## config.mk

```make
export PLATFORM = ihp-sg13g2
export DESIGN_NAME = load_store_unit_flat
export DESIGN_NICKNAME = d
export VERILOG_FILES = /design/src/rtl/riscv_lsu_pkg.sv /design/src/rtl/load_store_unit_if.sv /design/src/rtl/lsu_lane_align.sv /design/src/rtl/load_store_unit.sv /design/src/flat_wrapper.sv
export SDC_FILE = /design/constraint.sdc
export NUM_CORES = 1
export LEC_CHECK = 0
export ABC_AREA = 1
export BUFFER_PORTS_ARGS = -buffer_cell sg13g2_buf_2
export CORE_MARGIN = 20
export CORE_UTILIZATION = 52
export DETAILED_ROUTE_END_ITERATION = 10
export PLACE_DENSITY = 0.89
export SLEW_MARGIN = 20
export SYNTH_ARGS = -nofsm -noshare
export SYNTH_HDL_FRONTEND = slang
export SYNTH_SLANG_ARGS = --single-unit
```

## constraint.sdc

```tcl
create_clock -name clock -period 1.4 [get_ports clock]
set_input_delay 0.07 -clock clock [delete_from_list [all_inputs] [get_ports clock]]
set_output_delay 0.07 -clock clock [all_outputs]
set_load 0.005 [all_outputs]
```

## src/rtl/riscv_lsu_pkg.sv

```systemverilog
// Shared types and constants for the load/store unit: FSM states, func3 codes,
// default bus timeout and the access legality check used when a request is accepted.
package riscv_lsu_pkg;

    typedef enum logic [1:0] {
        IDLE  = 2'd0,
        BUSY  = 2'd1,
        DONE  = 2'd2,
        FAULT = 2'd3
    } lsu_state_t;

    localparam int LSU_TIMEOUT_DEFAULT = 16;

    localparam logic [2:0] F3_LB  = 3'b000;
    localparam logic [2:0] F3_LH  = 3'b001;
    localparam logic [2:0] F3_LW  = 3'b010;
    localparam logic [2:0] F3_LBU = 3'b100;
    localparam logic [2:0] F3_LHU = 3'b101;
    localparam logic [2:0] F3_SB  = 3'b000;
    localparam logic [2:0] F3_SH  = 3'b001;
    localparam logic [2:0] F3_SW  = 3'b010;

    // func3[1:0] encodes the access size for every legal code, loads and stores alike.
    function automatic logic access_legal(input logic       is_store,
                                          input logic [2:0] f3,
                                          input logic [1:0] addr_lo);
        logic size_ok;
        logic aligned;
        if (is_store)
            size_ok = f3 inside {F3_SB, F3_SH, F3_SW};
        else
            size_ok = f3 inside {F3_LB, F3_LH, F3_LW, F3_LBU, F3_LHU};
        case (f3[1:0])
            2'b00:   aligned = 1'b1;
            2'b01:   aligned = ~addr_lo[0];
            2'b10:   aligned = (addr_lo == 2'b00);
            default: aligned = 1'b0;
        endcase
        return size_ok && aligned;
    endfunction

endpackage

```

## src/rtl/load_store_unit_if.sv

```systemverilog
// Word-wide req/ack memory port between the load/store unit (master) and memory (slave).
interface load_store_unit_if;
    logic        bus_req;
    logic        bus_we;
    logic [31:0] bus_addr;
    logic [31:0] bus_wdata;
    logic [3:0]  bus_wstrb;
    logic [31:0] bus_rdata;
    logic        bus_ack;

    modport master (output bus_req, bus_we, bus_addr, bus_wdata, bus_wstrb,
                    input  bus_rdata, bus_ack);
    modport slave  (input  bus_req, bus_we, bus_addr, bus_wdata, bus_wstrb,
                    output bus_rdata, bus_ack);
endinterface

```

## src/rtl/lsu_lane_align.sv

```systemverilog
// Combinational byte-lane steering: store strobes/replication and load lane select
// with sign or zero extension.
module lsu_lane_align
    import riscv_lsu_pkg::*;
(
    input  logic [2:0]  func3,
    input  logic [1:0]  byte_off,
    input  logic        is_store,
    input  logic [31:0] store_data,
    input  logic [31:0] load_word,
    output logic [3:0]  wstrb,
    output logic [31:0] wdata,
    output logic [31:0] load_data
);

    logic [7:0]  byte_lane;
    logic [15:0] half_lane;

    assign byte_lane = load_word[{byte_off, 3'b000} +: 8];
    assign half_lane = load_word[{byte_off[1], 4'b0000} +: 16];

    always_comb begin
        wstrb = 4'b0000;
        wdata = store_data;
        if (is_store) begin
            case (func3[1:0])
                2'b00: begin
                    wstrb = 4'b0001 << byte_off;
                    wdata = {4{store_data[7:0]}};
                end
                2'b01: begin
                    wstrb = 4'b0011 << byte_off;
                    wdata = {2{store_data[15:0]}};
                end
                default: wstrb = 4'b1111;
            endcase
        end
    end

    always_comb begin
        case (func3)
            F3_LB:   load_data = {{24{byte_lane[7]}}, byte_lane};
            F3_LH:   load_data = {{16{half_lane[15]}}, half_lane};
            F3_LBU:  load_data = {24'h000000, byte_lane};
            F3_LHU:  load_data = {16'h0000, half_lane};
            default: load_data = load_word;
        endcase
    end

endmodule

```

## src/rtl/load_store_unit.sv

```systemverilog
// Load/store unit: accepts one core memory request at a time, checks legality,
// runs a req/ack bus transaction with timeout, and returns extended load data.
//
//   state | meaning
//   IDLE  | waiting for mem_read/mem_write; stall follows the request
//   BUSY  | bus_req high, waiting for bus_ack, timeout timer running
//   DONE  | one-cycle completion, core request ignored
//   FAULT | one-cycle fault pulse (illegal, misaligned or timed out)
module load_store_unit
    import riscv_lsu_pkg::*;
#(
    parameter int TIMEOUT = LSU_TIMEOUT_DEFAULT
) (
    input  logic        clock,
    input  logic        reset,
    input  logic        mem_read,
    input  logic        mem_write,
    input  logic [2:0]  func3,
    input  logic [31:0] address,
    input  logic [31:0] write_data,
    output logic [31:0] read_data,
    output logic        stall,
    output logic        fault,
    load_store_unit_if.master bus
);

    localparam int               CNT_W   = $clog2(TIMEOUT + 1);
    localparam logic [CNT_W-1:0] TC_LOAD = CNT_W'(TIMEOUT - 1);

    lsu_state_t        state, state_nx;
    logic [CNT_W-1:0]  timer;
    logic [31:0]       lat_addr;
    logic [31:0]       lat_data;
    logic [2:0]        lat_func3;
    logic              lat_we;
    logic              bus_req_q;
    logic              accept;
    logic              req_legal;
    logic [31:0]       load_data;

    assign req_legal = access_legal(mem_write, func3, address[1:0]);

    always_comb begin
        state_nx = state;
        stall    = 1'b0;
        accept   = 1'b0;
        case (state)
            IDLE: begin
                if (mem_read || mem_write) begin
                    stall = 1'b1;
                    if (req_legal) begin
                        state_nx = BUSY;
                        accept   = 1'b1;
                    end else begin
                        state_nx = FAULT;
                    end
                end
            end
            BUSY: begin
                stall = 1'b1;
                // An ack on the terminal-count cycle still completes the access.
                if (bus.bus_ack)
                    state_nx = DONE;
                else if (timer == '0)
                    state_nx = FAULT;
            end
            default: state_nx = IDLE;
        endcase
    end

    always_ff @(posedge clock or negedge reset) begin
        if (!reset) begin
            state     <= IDLE;
            timer     <= '0;
            bus_req_q <= 1'b0;
            lat_addr  <= '0;
            lat_data  <= '0;
            lat_func3 <= '0;
            lat_we    <= 1'b0;
            read_data <= '0;
        end else begin
            state     <= state_nx;
            bus_req_q <= (state_nx == BUSY);
            if (accept) begin
                timer     <= TC_LOAD;
                lat_addr  <= address;
                lat_data  <= write_data;
                lat_func3 <= func3;
                lat_we    <= mem_write;
            end else if (state == BUSY && timer != '0) begin
                timer <= timer - 1'b1;
            end
            if (state == BUSY && bus.bus_ack && !lat_we)
                read_data <= load_data;
        end
    end

    lsu_lane_align u_lane_align (
        .func3      (lat_func3),
        .byte_off   (lat_addr[1:0]),
        .is_store   (lat_we),
        .store_data (lat_data),
        .load_word  (bus.bus_rdata),
        .wstrb      (bus.bus_wstrb),
        .wdata      (bus.bus_wdata),
        .load_data  (load_data)
    );

    assign fault        = (state == FAULT);
    assign bus.bus_req  = bus_req_q;
    assign bus.bus_we   = lat_we;
    assign bus.bus_addr = {lat_addr[31:2], 2'b00};

endmodule

```

## src/flat_wrapper.sv

```systemverilog
// flat-port wrapper written by rule: the top's interface ports become plain ports
module load_store_unit_flat import riscv_lsu_pkg::*;
#(
    parameter int TIMEOUT = LSU_TIMEOUT_DEFAULT
)
  (clock, reset, mem_read, mem_write, func3, address, write_data, read_data, stall, fault, bus_bus_req, bus_bus_we, bus_bus_addr, bus_bus_wdata, bus_bus_wstrb, bus_bus_rdata, bus_bus_ack);
  load_store_unit_if bus_i ();
  input  logic clock;
  input  logic reset;
  input  logic mem_read;
  input  logic mem_write;
  input  logic [2:0] func3;
  input  logic [31:0] address;
  input  logic [31:0] write_data;
  output logic [31:0] read_data;
  output logic stall;
  output logic fault;
  output wire logic [$bits(bus_i.bus_req)-1:0] bus_bus_req;
  output wire logic [$bits(bus_i.bus_we)-1:0] bus_bus_we;
  output wire logic [$bits(bus_i.bus_addr)-1:0] bus_bus_addr;
  output wire logic [$bits(bus_i.bus_wdata)-1:0] bus_bus_wdata;
  output wire logic [$bits(bus_i.bus_wstrb)-1:0] bus_bus_wstrb;
  input wire logic [$bits(bus_i.bus_rdata)-1:0] bus_bus_rdata;
  input wire logic [$bits(bus_i.bus_ack)-1:0] bus_bus_ack;
  assign bus_bus_req = bus_i.bus_req;
  assign bus_bus_we = bus_i.bus_we;
  assign bus_bus_addr = bus_i.bus_addr;
  assign bus_bus_wdata = bus_i.bus_wdata;
  assign bus_bus_wstrb = bus_i.bus_wstrb;
  assign bus_i.bus_rdata = bus_bus_rdata;
  assign bus_i.bus_ack = bus_bus_ack;
  load_store_unit #(.TIMEOUT(TIMEOUT)) u_core (.clock(clock), .reset(reset), .mem_read(mem_read), .mem_write(mem_write), .func3(func3), .address(address), .write_data(write_data), .read_data(read_data), .stall(stall), .fault(fault), .bus(bus_i));
endmodule
```

## ihp-sg13g2_excerpts/config.mk

```make
# Excerpt of ihp-sg13g2/config.mk
# The design's config.mk overrides what is set with ?=.
export DONT_USE_CELLS += \
sg13g2_lgcp_1 \
sg13g2_sighold \
sg13g2_slgcp_1 \
sg13g2_dfrbp_2
export IO_PLACER_V ?= Metal2
export IO_PLACER_H ?= Metal3
export MIN_ROUTING_LAYER    ?= Metal2
export MAX_ROUTING_LAYER    ?= Metal5
```

## ihp-sg13g2_excerpts/tech.lef

```lef
# Excerpt of ihp-sg13g2/lef/sg13g2_tech.lef
LAYER Metal2
  TYPE ROUTING ;
  DIRECTION VERTICAL ;
  PITCH 0.48 ;
  WIDTH 0.20 ;
END Metal2
LAYER Metal3
  TYPE ROUTING ;
  DIRECTION HORIZONTAL ;
  PITCH 0.42 ;
  WIDTH 0.20 ;
END Metal3
LAYER Metal4
  TYPE ROUTING ;
  DIRECTION VERTICAL ;
  PITCH 0.48 ;
  WIDTH 0.20 ;
END Metal4
LAYER Metal5
  TYPE ROUTING ;
  DIRECTION HORIZONTAL ;
  PITCH 0.42 ;
  WIDTH 0.20 ;
END Metal5
# Excerpt of ihp-sg13g2/lef/sg13g2_stdcell.lef
SITE CoreSite
  CLASS CORE ;
  SIZE 0.48 BY 3.78 ;
END CoreSite
```

## ihp-sg13g2_excerpts/setRC.tcl

```tcl
# Excerpt of ihp-sg13g2/setRC.tcl
# kohm/um and pF/um, for estimates until the routed wires are extracted.
set_layer_rc -layer Metal2 -resistance 2.53519E-03 -capacitance 1.69121E-04
set_layer_rc -layer Metal3 -resistance 1.54329E-03 -capacitance 1.82832E-04
set_layer_rc -layer Metal4 -resistance 6.31424E-04 -capacitance 1.66454E-04
set_layer_rc -layer Metal5 -resistance 6.84051E-04 -capacitance 8.57431E-05
set_wire_rc -signal -resistance 2.07259E-03 -capacitance 1.73072E-04
set_wire_rc -clock -resistance 2.48603E-03 -capacitance 1.44812E-04
```

## ihp-sg13g2_excerpts/cells.lib

```liberty
/* Excerpt of the cell library that the flow read, with its values unchanged. Cells: for some kinds
   of gate, the type with the most instances after synthesis of the first run. Some cells of the
   worst setup path after layout of the first run are included. Delay tables are given for some arcs
   of that path. Further tables are examples, with their first few index points only. Everything
   else is left out. */
/* ihp-sg13g2/lib/sg13g2_stdcell_typ_1p20V_25C.lib */
library (sg13g2_stdcell_typ_1p20V_25C) {
  delay_model : table_lookup;
  capacitive_load_unit (1,pf);
  leakage_power_unit : "1pW";
  time_unit : "1ns";
  voltage_unit : "1V";
  input_threshold_pct_fall : 50;
  input_threshold_pct_rise : 50;
  nom_temperature : 25;
  nom_voltage : 1.2;
  output_threshold_pct_fall : 50;
  output_threshold_pct_rise : 50;
  slew_lower_threshold_pct_fall : 20;
  slew_lower_threshold_pct_rise : 20;
  slew_upper_threshold_pct_fall : 80;
  slew_upper_threshold_pct_rise : 80;
  operating_conditions (sg13g2_stdcell_typ_1p20V_25C) {
    process : 1;
    temperature : 25;
    voltage : 1.2;
  }
  power_lut_template (POWER_7x7ds1) {
    variable_1 : input_transition_time;
    variable_2 : total_output_net_capacitance;
  }
  lu_table_template (TIMING_DELAY_7x7ds1) {
    variable_1 : input_net_transition;
    variable_2 : total_output_net_capacitance;
  }
  power_lut_template (passive_POWER_7x1ds1) {
    variable_1 : input_transition_time;
  }
  cell (sg13g2_a21oi_1) {
    area : 9.072;
    cell_leakage_power : 114.477;
    pin (Y) {
      direction : "output";
      function : "!((A1*A2)+B1)";
    }
    pin (A1) {
      direction : "input";
      capacitance : 0.00301392;
    }
    pin (A2) {
      direction : "input";
      capacitance : 0.00304949;
    }
    pin (B1) {
      direction : "input";
      capacitance : 0.00287829;
    }
  }
  cell (sg13g2_buf_2) {
    area : 9.072;
    pin (X) {
      direction : "output";
      function : "A";
      timing () {
        related_pin : "A";
        timing_sense : positive_unate;
        timing_type : combinational;
        cell_rise (TIMING_DELAY_7x7ds1) {
          index_1 ("0.0186, 0.0966, 0.174, 0.3294, 0.6408, 1.263, 2.5074");
          index_2 ("0.001, 0.0468, 0.078, 0.1296, 0.216, 0.36, 0.6");
          values ( \
            "0.0560683, 0.126202, 0.169967, 0.241918, 0.362315, 0.562233, 0.895548", \
            "0.0935084, 0.164723, 0.20844, 0.280341, 0.400506, 0.601202, 0.934418", \
            "0.117733, 0.190429, 0.234213, 0.306203, 0.42641, 0.626761, 0.960431", \
            "0.152792, 0.229717, 0.272788, 0.344359, 0.46425, 0.664215, 0.997503", \
            "0.200937, 0.287749, 0.330368, 0.401223, 0.520785, 0.719891, 1.05289", \
            "0.26609, 0.368462, 0.411913, 0.48229, 0.601108, 0.800279, 1.13212", \
            "0.354724, 0.48041, 0.528316, 0.600564, 0.719995, 0.917843, 1.24889" \
          );
        }
      }
    }
    pin (A) {
      direction : "input";
      capacitance : 0.00261926;
    }
  }
  cell (sg13g2_dfrbpq_1) {
    area : 48.9888;
    cell_leakage_power : 510.516;
    pin (Q) {
      direction : "output";
      function : "IQ";
    }
    pin (CLK) {
      direction : "input";
      capacitance : 0.00276968;
      internal_power () {
        rise_power (passive_POWER_7x1ds1) {
          index_1 ("0.0186, 0.0966, 0.174");
          values ( \
            "0.0110468, 0.0106605, 0.0106869" \
          );
        }
      }
    }
    pin (D) {
      direction : "input";
      capacitance : 0.00141962;
    }
    pin (RESET_B) {
      direction : "input";
      capacitance : 0.00508666;
    }
    ff (IQ,IQN) {
      clear : "RESET_B'";
      clocked_on : "CLK";
      next_state : "D";
    }
  }
  cell (sg13g2_inv_1) {
    area : 5.4432;
    cell_leakage_power : 63.0032;
    pin (Y) {
      direction : "output";
      function : "!(A)";
    }
    pin (A) {
      direction : "input";
      capacitance : 0.00286745;
    }
  }
  cell (sg13g2_nand2_1) {
    area : 7.2576;
    cell_leakage_power : 81.2456;
    pin (Y) {
      direction : "output";
      function : "!(A*B)";
      internal_power () {
        related_pin : "B";
        rise_power (POWER_7x7ds1) {
          index_1 ("0.0186, 0.0966");
          index_2 ("0.001, 0.0234, 0.039");
          values ( \
            "0.00191815, 0.00206323, 0.00203896", \
            "0.00176814, 0.00192937, 0.00193448" \
          );
        }
      }
    }
    pin (A) {
      direction : "input";
      capacitance : 0.00288593;
    }
    pin (B) {
      direction : "input";
      capacitance : 0.00297812;
    }
  }
  cell (sg13g2_nor2_2) {
    area : 10.8864;
    pin (Y) {
      direction : "output";
      function : "!(A+B)";
      timing () {
        related_pin : "B";
        timing_sense : negative_unate;
        timing_type : combinational;
        cell_rise (TIMING_DELAY_7x7ds1) {
          index_1 ("0.0186, 0.0966, 0.174, 0.3294, 0.6408, 1.263, 2.5074");
          index_2 ("0.001, 0.0234, 0.039, 0.0648, 0.108, 0.18, 0.3");
          values ( \
            "0.0310609, 0.0993172, 0.144975, 0.219761, 0.344584, 0.552478, 0.899323", \
            "0.0515849, 0.133242, 0.179925, 0.255235, 0.380412, 0.588677, 0.935714", \
            "0.062146, 0.161613, 0.212425, 0.289809, 0.415365, 0.623506, 0.970105", \
            "0.0767924, 0.204997, 0.266687, 0.354271, 0.486423, 0.696637, 1.04305", \
            "0.0960221, 0.26652, 0.346924, 0.456857, 0.612191, 0.839146, 1.19266", \
            "0.121341, 0.34647, 0.454533, 0.599503, 0.797765, 1.07213, 1.46405", \
            "0.153764, 0.45101, 0.594452, 0.790402, 1.05603, 1.41106, 1.90204" \
          );
        }
      }
    }
    pin (A) {
      direction : "input";
      capacitance : 0.00580332;
    }
    pin (B) {
      direction : "input";
      capacitance : 0.00560432;
    }
  }
  cell (sg13g2_o21ai_1) {
    area : 9.072;
    cell_leakage_power : 126.64;
    pin (Y) {
      direction : "output";
      function : "!((A1+A2)*B1)";
    }
    pin (A1) {
      direction : "input";
      capacitance : 0.00337155;
    }
    pin (A2) {
      direction : "input";
      capacitance : 0.0033406;
    }
    pin (B1) {
      direction : "input";
      capacitance : 0.00320963;
    }
  }
}
```

# After elaboration in Yosys (flattened, before gate mapping)
# Cells that the tools add are included.
[totals]
input_bits = 104
ff_bits = 108
output_inout_bits = 104
wordCells = 63
[op_classes]
n_eq_ne = 13
n_addsub = 1
n_bitwise = 1
n_shift = 4
reduce_logical = 17
mux = 19
[ops]
columns = ["cell", "n"]
rows = [
  ["case mux 32 bit (4 select lines)", 1],
  ["case mux 32 bit (2 select lines)", 1],
  ["2-to-1 mux 32 bit", 1],
  ["indexed part select 32 x 6 -> 16 bit", 1],
  ["indexed part select 32 x 6 -> 8 bit", 1],
  ["== test 3 bit, second input constant", 4],
  ["2-to-1 mux 5 bit", 2],
  ["nonzero test 5 bit", 2],
  ["== test 2 x 1 -> 1 bit, second input constant", 4],
  ["zero test 2 bit", 4],
  ["2-to-1 mux 2 bit", 4],
  ["case mux 4 bit (2 select lines)", 1],
  ["== test 3 x 1 -> 1 bit, second input constant", 2],
  ["zero test 3 bit", 2],
  ["zero test 5 bit", 1],
  ["2-to-1 mux 1 bit", 5],
  ["subtractor 5 x 1 -> 5 bit, second input constant", 1],
  ["== test 2 bit, second input constant", 2],
  ["logical AND 1 bit", 4],
  ["2-to-1 mux 4 bit", 1],
  ["case mux 2 bit (2 select lines)", 1],
  ["<< shifter 1 x 2 -> 4 bit, first input constant", 1],
  ["<< shifter 2 x 2 -> 4 bit, first input constant", 1],
  ["== test 3 x 2 -> 1 bit, second input constant", 1],
  ["other kinds (7)", 7],
]

# Logic depth before layout (Yosys ltp)
# Gate-level depths: netlist of the first run.
[logic_depth]
depth_word = 8
depth_mapped = 9
depth_no_buf = 8

# By module
# A second synthesis of the first run with hierarchy kept.
[unflattened]
hier_cells = 682
area_unflattened_um2 = 10561.3
[by_module_without_submodules]
columns = ["module", "seq_area_each_um2", "cells_per_inst", "area_each_um2", "n_inst"]
rows = [
  ["load_store_unit", 5290.8, 451, 8563.9, 1],
  ["lsu_lane_align", 0.0, 231, 1997.4, 1],
]

# Worst setup path before layout of the first run
# No wires, ideal clock.
[synth_path]
kind = "register -> register"
start = "register u_core.lat_func3[0]"
end = "register u_core.read_data[21]"
stages_incl_launch_ff = 8
setup_time_ns = 0.121
synth_period_minus_slack_ns = 1.010
path_buffers = 2
required_ns = 1.279
path_slack_ns = 0.390
arrival_ns = 0.889
path_cell_list = "dfrbpq_1 buf_16 nor3_2 nand2_2 nand3_1 nand2_2 buf_8 a21oi_2"
[synth_between]
elab_chain_len = 2
word_cells_on_any_way = 5
classes_between = "eq/ne (3); mux (1); reduce/logical (1)"
[synth_rtl]
columns = ["element", "line", "text"]
rows = [
  ["start, declared", "load_store_unit.sv:34", "logic [2:0] lat_func3;"],
  ["start signal, assigned", "load_store_unit.sv:88", "lat_func3 <= func3;"],
  ["== test 3 bit, or another cell as far along", "lsu_lane_align.sv:41", "case (func3)"],
  ["case mux 32 bit (4 select lines) *", "lsu_lane_align.sv:41", ""],
  ["end signal, assigned", "load_store_unit.sv:94", "read_data <= load_data;"],
  ["end, declared", "load_store_unit.sv:21", "output logic [31:0] read_data,"],
]
# Mark *: on every way between the ends. The rest lies on a longest branch, timed or not.
# A chain may end at the register's enable or synchronous reset.

# Worst setup path in the final report of the first run
[layout_path]
start = "register u_core.lat_func3[1]"
end = "output port bus_bus_wdata[8]"
[layout_between]
elab_chain_len = 3
word_cells_on_any_way = 4
classes_between = "eq/ne (1); mux (2); reduce/logical (1)"
[layout_rtl]
columns = ["element", "line", "text"]
rows = [
  ["== test 2 x 1 -> 1 bit or zero test 2 bit (tied branches)", "lsu_lane_align.sv:26", "case (func3[1:0])"],
  ["case mux 32 bit (2 select lines) *", "lsu_lane_align.sv:26", ""],
  ["2-to-1 mux 32 bit *", "lsu_lane_align.sv:25", "if (is_store) begin"],
  ["end, declared", "flat_wrapper.sv:21", "output wire logic [$bits(bus_i.bus_wdata)-1:0] bus_bus_wdata;"],
]
# Marked as above.

# The excerpt's cells in the synthesized netlist of the first run
[synth_cells_by_type]
columns = ["cell_type", "n", "total_area_um2"]
rows = [
  ["nand2_1", 115, 834.6],
  ["dfrbpq_1", 108, 5290.8],
  ["inv_1", 94, 511.7],
  ["o21ai_1", 75, 680.4],
  ["a21oi_1", 58, 526.2],
  ["buf_2", 8, 72.6],
  ["nor2_2", 3, 32.7],
  ["other types (21)", 212, 2056.9],
  ["total", 673, 10005.8],
]

# Slew, load and delay along the final worst setup path of the first run
# With extracted wires. A load is pins plus wire; the timer also models wire resistance, so a delay can differ from the table's value at that load.
[layout_path_start]
kind = "register -> output"
launch_clk_at_ns = 0.3396
[layout_arcs]
columns = ["cell_type", "arc", "edge_in_out", "wire_delay_in_ns", "input_transition_ns", "fanout", "output_load_pF", "arc_delay_ns", "out_arrival_ns"]
rows = [
  ["dfrbpq_2", "CLK -> Q", "rise -> fall", 0.0000, 0.0375, 8, 0.0438, 0.2337, 0.5734],
  ["nor2_2", "B -> Y", "fall -> rise", 0.0005, 0.0799, 2, 0.0080, 0.0718, 0.6457],
  ["buf_2", "A -> X", "rise -> rise", 0.0000, 0.0591, 8, 0.0435, 0.1405, 0.7862],
  ["a22oi_1", "A1 -> Y", "rise -> fall", 0.0012, 0.0976, 1, 0.0041, 0.0908, 0.8782],
  ["nand2b_1", "A_N -> Y", "fall -> fall", 0.0000, 0.0619, 2, 0.0146, 0.1387, 1.0169],
  ["o21ai_1", "B1 -> Y", "fall -> rise", 0.0002, 0.1140, 1, 0.0136, 0.1105, 1.1276],
  ["buf_2", "A -> X", "rise -> rise", 0.0003, 0.1658, 1, 0.0101, 0.1295, 1.2574],
]
[layout_path_end]
arrival_ns = 1.2576
required_ns = 1.3300
path_slack_ns = 0.0724

==> summary.txt, run 1 <==
Run status
  – Status: finished, violations left
  – Failing checks: max-fanout violations

Worst setup path
  – R2r startpoint: u_core.state[0]$_DFF_PN0_
  – Kind of critical path: flip-flop to primary output
  – Reg2reg end: u_core.lat_data[0]$_DFFE_PN0P_
  – R2R Setup Slk: 0.12 ns
  – Crit. End Element: primary output
  – Worst path arrival time: 1.26 ns
  – Startpoint types: flip-flop
  – Crit path max fanout: 8
  – Worst EP required: around 1.3 ns
  – Worst reg-to-reg path cell count: 6

Cells and area
  – Layout area overhead: 37.2%
  – Utilization after layout: between 70% and 80%
  – Fillers: 700
  – Most frequent cells in the layout: buf_2, nand2_1, dfrbpq_1
  – Non-Filler Instances: roughly 1000
  – Cell area after layout: around 14000 µm²
  – Fraction of layout instances using a drive strength above 1: 26.6%
  – Diodes inserted: 0
  – Most common cell after layout, fill and taps aside: buf_2
  – Multi-input gate area: about 3500 µm²
  – Seq. cell area: between 5000 and 6000 µm²
  – Final Net Count: about 1.1k

Logic synthesis
  – Synth area leaders: dfrbpq_1, nand2_1, o21ai_1
  – Mux cell area share after synthesis: 1.45%
  – Yosys warns: 1
  – Largest family of logic cells by synthesized area: simple AND/OR/NAND/NOR gates
  – Top-area cell type share of the netlist area: roughly 53%
  – Yosys top cell by area: dfrbpq_1
  – Post-synthesis xor/xnor area fraction: less than 1%
  – Post-Syn Area: between 10000 and 15000 µm²
  – Yosys cell types: 28
  – Seq/Total Area, Yosys: a little over half
  – Compound-Gate Fraction of Synth Area: roughly 15%
  – Post-synthesis register bit count: about 110
  – Simple-gate share of the synthesized area: between 15 and 20%
  – Synthesized instance count: about 670
  – Post-Syn Area per Cell: about 15 µm²

CTS
  – Maximum clock path buffer count: 2
  – Clk root buf: buf_4
  – TritonCTS clock tree: done
  – Clock transition at the registers of the reported paths: approximately 0.040 ns
  – Sinks on Clock Net: between 100 and 150
  – H-tree depth: 4
  – Clock latency at the later pin of the worst-skew pair: roughly 0.35 ns
  – Num CTS Buffers: 17

Drt
  – Drt first pass iters: 5
  – WL Metal2: roughly 14 mm
  – Via count: just over 6k
  – Routed wire length: 30.7 mm
  – # DRC: 0
  – Antenna viol nets, final: 0
  – Post-DR wirelength/cell: 30.8 µm
  – Metal4 routed WL: 2.59 mm
  – 1st-iter DRT viols: 533
  – Metal3 Routed Length: ~14 mm
  – Via density per instance: about 6.1

Floorplan
  – Die ar.: about 32000 µm²
  – Cell row count: 35
  – Io pins: 208
  – Initial core utilization: 54.7%
  – Tap Cells: 0
  – Core Box Area: ~18000 µm²
  – Die Wd: about 180 µm
  – Die height: approximately 180 µm

Placed design
  – Dpl hpwl: between 20 and 25 mm
  – Placer congestion estimate: 0.618
  – Port bufs: between 200 and 250
  – Placed cells: around 880
  – Post-place setup slack: 0.226 ns
  – Cell Area, Placed: roughly 12000 µm²

Global route
  – Pin count of the biggest net entering global routing: 17
  – Vias in the first global route: about 5.9k
  – GRT Total Usage: 12.9%
  – Grt ovf: 0
  – First-pass GRT wire length: roughly 45 mm
  – Antenna violations before repair: 0

Timing
  – Setup violators final: 0
  – Setup ws final: 0.0724 ns
  – Final period utilization: between 90% and 100%
  – Measured slew at the worst slew-check pin: 0.269 ns
  – Pins Over Slew Limit: 0
  – Min Tclk post-route: 1.33 ns
  – Fmax: between 700 and 800 MHz
  – Final setup TNS: 0 ns
  – Hold Violations, Final: 0
  – RSZ-0062 raised after global routing: false
  – WHS: 0.00566 ns
  – Fin Clk Skew: between 0.004 and 0.005 ns
  – Max-fanout violation count: 1
  – Relative slew slack: about nine tenths

Hold path
  – Hold Crit Class: input pin to flip-flop
  – Hold EP: u_core.bus.bus_req$_DFF_PN0_
  – Cell depth of the worst hold path: 4
  – Worst Hold Launch: bus_bus_ack

Pwr
  – Pwr per Cell Area: about 960 nW/µm²
  – Total power draw: between 10 and 15 mW
  – Max IR drop VDD: 12000 µV
  – Leak: 420 nW

Flow run
  – # Max-Cap Violations: 0
layer usage:
metal   share of wire, %  track usage [%]  vias to the layer above
Metal1                 -                -                     2836
Metal5              0.58                0                        -
Metal4               8.4             1.14                       18
Metal2                47             32.6                     2803
Metal3                44             19.3                      410
final cells by class:
class	instances	area share [%]
Clock buffer	17	2.85
Inverter	97	3.95
Clock inverter	4	0.159
Sequential cell	108	38.6
Tie cell	2	0.106
Multi-Input combinational cell	391	25.2
Timing Repair Buffer	378	29.1
critical path, stage by stage, from the launching register on:
cell and delay, ns:
dfrbpq_2 0.23, nor2_2 0.07, buf_2 0.14, a22oi_1 0.09
nand2b_1 0.14, o21ai_1 0.11, buf_2 0.13
timing repair:
item,4_1_cts,5_1_grt
setup buffers,2,2
hold endpoints to repair,88,0
cloned,0,0
endpoints found under the setup margin,22,24
hold buffers,89,0
pin swaps,1,0
resized for setup,2,12
registers in the layout, summed over array words and instances, names as in the netlist:
name,flops
u_core.bus.bus_req,1
u_core.bus.bus_we,1
u_core.lat_addr,32
u_core.lat_data,32
u_core.lat_func3,3
u_core.read_data,32
u_core.state,2
u_core.timer,5
synthesized netlist by cell type:
cell	number
or2_1	1
nor3_2	1
mux2_1	8
xnor2_1	2
inv_1	94
nand2_1	115
o21ai_1	75
dfrbpq_1	108
buf_8	2
inv_4	2
nor2b_1	3
xor2_1	1
nand2_2	3
nor2_1	48
buf_16	1
tielo	1
a22oi_1	16
a21oi_1	58
nor3_1	20
inv_2	1
nand2b_1	12
buf_1	54
nor2_2	3
buf_2	8
a21oi_2	11
nand3_1	13
buf_4	11
nor2b_2	1
logic make-up (layout without fill, tap and decap cells):
logic type,count (synthesis),after routing
compound gates,160,160
xor+xnor,3,3
buf+inv,173,496
flops,108,108
mux,8,8
other cells,1,2
simple gates,220,220
report_power, final:
group          switching, mW  internal, mW
registers              0.672          6.12
clock network          0.789         0.873
logic                   2.62          2.14
total                   4.08          9.13
worst max path at each step:
stage                                                from                               end  slack, ns  depth (start not counted)
after floorplan           u_core.lat_func3[0]$_DFFE_PN0P_  u_core.read_data[21]$_DFFE_PN0P_       0.39                          7
after global placement      u_core.bus.bus_we$_DFFE_PN0P_   u_core.read_data[8]$_DFFE_PN0P_       0.24                          6
after detailed placement        u_core.state[0]$_DFF_PN0_   u_core.lat_data[14]$_DFFE_PN0P_       0.23                          7
after CTS                 u_core.lat_func3[1]$_DFFE_PN0P_                 bus_bus_wdata[11]       0.01                          6
after global routing      u_core.lat_func3[0]$_DFFE_PN0P_                 bus_bus_wdata[26]      0.005                          7
final                     u_core.lat_func3[1]$_DFFE_PN0P_                  bus_bus_wdata[8]       0.07                          6
Power figures use the tool's default switching activity.
==> run 2: changes to the inputs <==
clock period = 1.52 ns   (was 1.4 ns; I/O delays follow)
==> summary.txt, run 2 (synthesis gave the netlist of run 1 again) <==
Cells and area
  – Final Net Count: 1088 (was 1099)
  – Most frequent cells in the layout: buf_2, nand2_1, dfrbpq_1 (unchanged)
  – Most common cell after layout, fill and taps aside: buf_2 (unchanged)
  – Biggest regs: u_core.lat_addr x32, u_core.lat_data x32, u_core.read_data x32 (unchanged)
  – Fraction of layout instances using a drive strength above 1: 25.7% (was 26.6%)
  – Cell area after layout: 13600 µm² (was 13700 µm²)
  – Diodes inserted: 0 (unchanged)
  – Layout area overhead: 35.5% (was 37.2%)
  – Fillers: 736 (was 700)

CTS
  – Num CTS Buffers: 17 (unchanged)
  – TritonCTS clock tree: done (unchanged)
  – Clock transition at the registers of the reported paths: 0.04 ns (about the same)
  – Clk root buf: buf_4 (unchanged)
  – Maximum clock path buffer count: 2 (unchanged)
  – Clock latency at the later pin of the worst-skew pair: 0.34 ns (was 0.35 ns)
  – Sinks on Clock Net: 108 (unchanged)
  – H-tree depth: 4 (unchanged)

Timing
  – Fin Clk Skew: 0.00905 ns (was 0.00492 ns)
  – Setup ws final: 0.103 ns (was 0.0724 ns)
  – WHS: 0.0134 ns (was 0.00566 ns)
  – Max-fanout violation count: 1 (unchanged)
  – Final period utilization: between 90% and 100%
  – Pins Over Slew Limit: 0 (unchanged)
  – Setup violators final: 0 (unchanged)
  – RSZ-0062 raised after global routing: false (unchanged)
  – Final setup TNS: 0 ns (unchanged)
  – Relative slew slack: 89.6% (was 89.3%)
  – Measured slew at the worst slew-check pin: 0.261 ns (was 0.269 ns)
  – Hold Violations, Final: 0 (unchanged)
  – Fmax: approximately 710 MHz
  – Min Tclk post-route: ~1.4 ns

Drt
  – 1st-iter DRT viols: 458 (was 533)
  – Drt first pass iters: 4 (was 5)
  – Via count: 5905 (was 6067)
  – Via density per instance: 5.99 (was 6.09)
  – Antenna viol nets, final: 0 (unchanged)
  – WL Metal2: 14.3 mm (was 14.4 mm)
  – Metal3 Routed Length: 13.3 mm (was 13.6 mm)
  – Metal4 routed WL: 2.30 mm (was 2.59 mm)
  – # DRC: 0 (unchanged)
  – Routed wire length: 30.0 mm (was 30.7 mm)
  – Post-DR wirelength/cell: 30.4 µm (was 30.8 µm)

Floorplan
  – Die height: 179 µm (unchanged)
  – Initial core utilization: 54.7% (unchanged)
  – Core Box Area: 18300 µm² (unchanged)
  – Cell row count: 35 (unchanged)
  – Io pins: 208 (unchanged)
  – Die ar.: 31900 µm² (unchanged)
  – Tap Cells: 0 (unchanged)
  – Die Wd: 179 µm (unchanged)

Placed design
  – Cell Area, Placed: 11700 µm² (was 11800 µm²)
  – Post-place setup slack: 0.258 ns (was 0.226 ns)
  – Port bufs: 205 (unchanged)
  – Dpl hpwl: 19.4 mm (was 20.0 mm)
  – Placer congestion estimate: 0.630 (was 0.618)

Pwr
  – Max IR drop VDD: 20400 µV (was 12000 µV)
  – Pwr per Cell Area: 887 nW/µm² (was 962 nW/µm²)
  – Total power draw: 12.0 mW (was 13.2 mW)
  – Leak: 420 nW (about the same)

Worst setup path
  – Max incr delay on CP: 0.37 ns (was 0.23 ns)
  – Startpoint types: input pin (was flip-flop)
  – Worst EP required: 1.70 ns (was 1.33 ns)
  – CP max stage cell: dlygate4sd3_1 (was dfrbpq_2)
  – Crit path max fanout: 8 (unchanged)
  – Most used cell, CP: nand2_1 (was buf_2)
  – Crit. End Element: flip-flop (was primary output)
  – Sum of buffers and inverters on the critical path: 5 (was 2)
  – Cells along the critical path: dlygate4sd3_1, buf_2, nand2_1, nand2_1, nand2_1, nand3_1, buf_4, buf_1, buf_1, nand2_1, o21ai_1 (was nor2_2, buf_2, a22oi_1, nand2b_1, o21ai_1, buf_2)
  – Kind of critical path: input pin to flip-flop (was flip-flop to primary output)
  – Worst path top cell family by delay: buffers and inverters (unchanged)
  – Worst path arrival time: 1.59 ns (was 1.26 ns)

Flow run
  – # Max-Cap Violations: 0 (unchanged)

Hold path
  – Hold Crit Class: input pin to flip-flop (unchanged)

Global route
  – Antenna violations before repair: 0 (unchanged)
  – Pin count of the biggest net entering global routing: 17 (unchanged)
  – First-pass GRT wire length: 43.6 mm (was 45.1 mm)
  – GRT Total Usage: 12.5% (was 12.9%)
  – Vias in the first global route: 5702 (was 5920)
  – Grt ovf: 0 (unchanged)

Run status
  – Status: finished, violations left (unchanged)
  – Failing checks: max-fanout violations (unchanged)
run 2: per-layer routing:
metal / vias up / GRT usage [%] / part of all wire [%]
Metal5: - / 0.157 / 0.37
Metal4: 6 / 1.21 / 7.7
Metal3: 374 / 18.6 / 44
Metal2: 2707 / 31.6 / 48
Metal1: 2818 / - / -
run 2: layout make-up:
cell class                      instances  area (µm²)  share of cell area, %
Sequential cell                       108        5290                   39.0
Timing Repair Buffer                  367        3840                   28.3
Multi-Input combinational cell        391        3450                   25.5
Inverter                               97         541                   3.99
Clock buffer                           17         392                   2.89
Clock inverter                          4        21.8                  0.161
Tie cell                                2        14.5                  0.107
run 2: worst paths after layout:
kind,start,end,slack [ns],cells past startpoint
worst min-delay path,bus_bus_rdata[1],u_core.read_data[1]$_DFFE_PN0P_,0.01,5
worst min register to register,u_core.timer[4]$_DFFE_PN0P_,u_core.timer[4]$_DFFE_PN0P_,0.28,2
worst max register to register,u_core.state[0]$_DFF_PN0_,u_core.lat_data[21]$_DFFE_PN0P_,0.13,6
max in group asynchronous,reset,u_core.lat_addr[17]$_DFFE_PN0P_,0.61,4
min in group asynchronous,reset,u_core.lat_data[30]$_DFFE_PN0P_,0.38,2
worst max-delay path,address[0],u_core.lat_data[21]$_DFFE_PN0P_,0.10,11
run 2: stage by stage:
step	util, %	cells
floorplan	-	674
global placement	64.0	877
detailed placement	64.0	877
CTS	73.8	982
global route	74.1	986
finish	74.1	986
run 2: what timing repair did:
item | CTS | global route
gates resized for setup | 1 | 8
endpoints found under the setup margin | 2 | 22
pin swaps | 0 | 1
hold buffers | 84 | 2
setup buffers | 0 | 2
hold endpoints to repair | 86 | 2
run 2: where the power goes:
group / internal (mW) / switching, mW / total [mW]
combinational: 1.92 / 2.33 / 4.25
clock: 0.803 / 0.711 / 1.51
sequential: 5.63 / 0.632 / 6.26
total: 8.35 / 3.68 / 12.0
run 2: worst reg2reg max path, stage by stage (launching register included):
cell	delay (ns)
dfrbpq_1	0.19
nor3_1	0.19
nand3_1	0.15
buf_4	0.13
buf_1	0.15
buf_1	0.20
o21ai_1	0.22
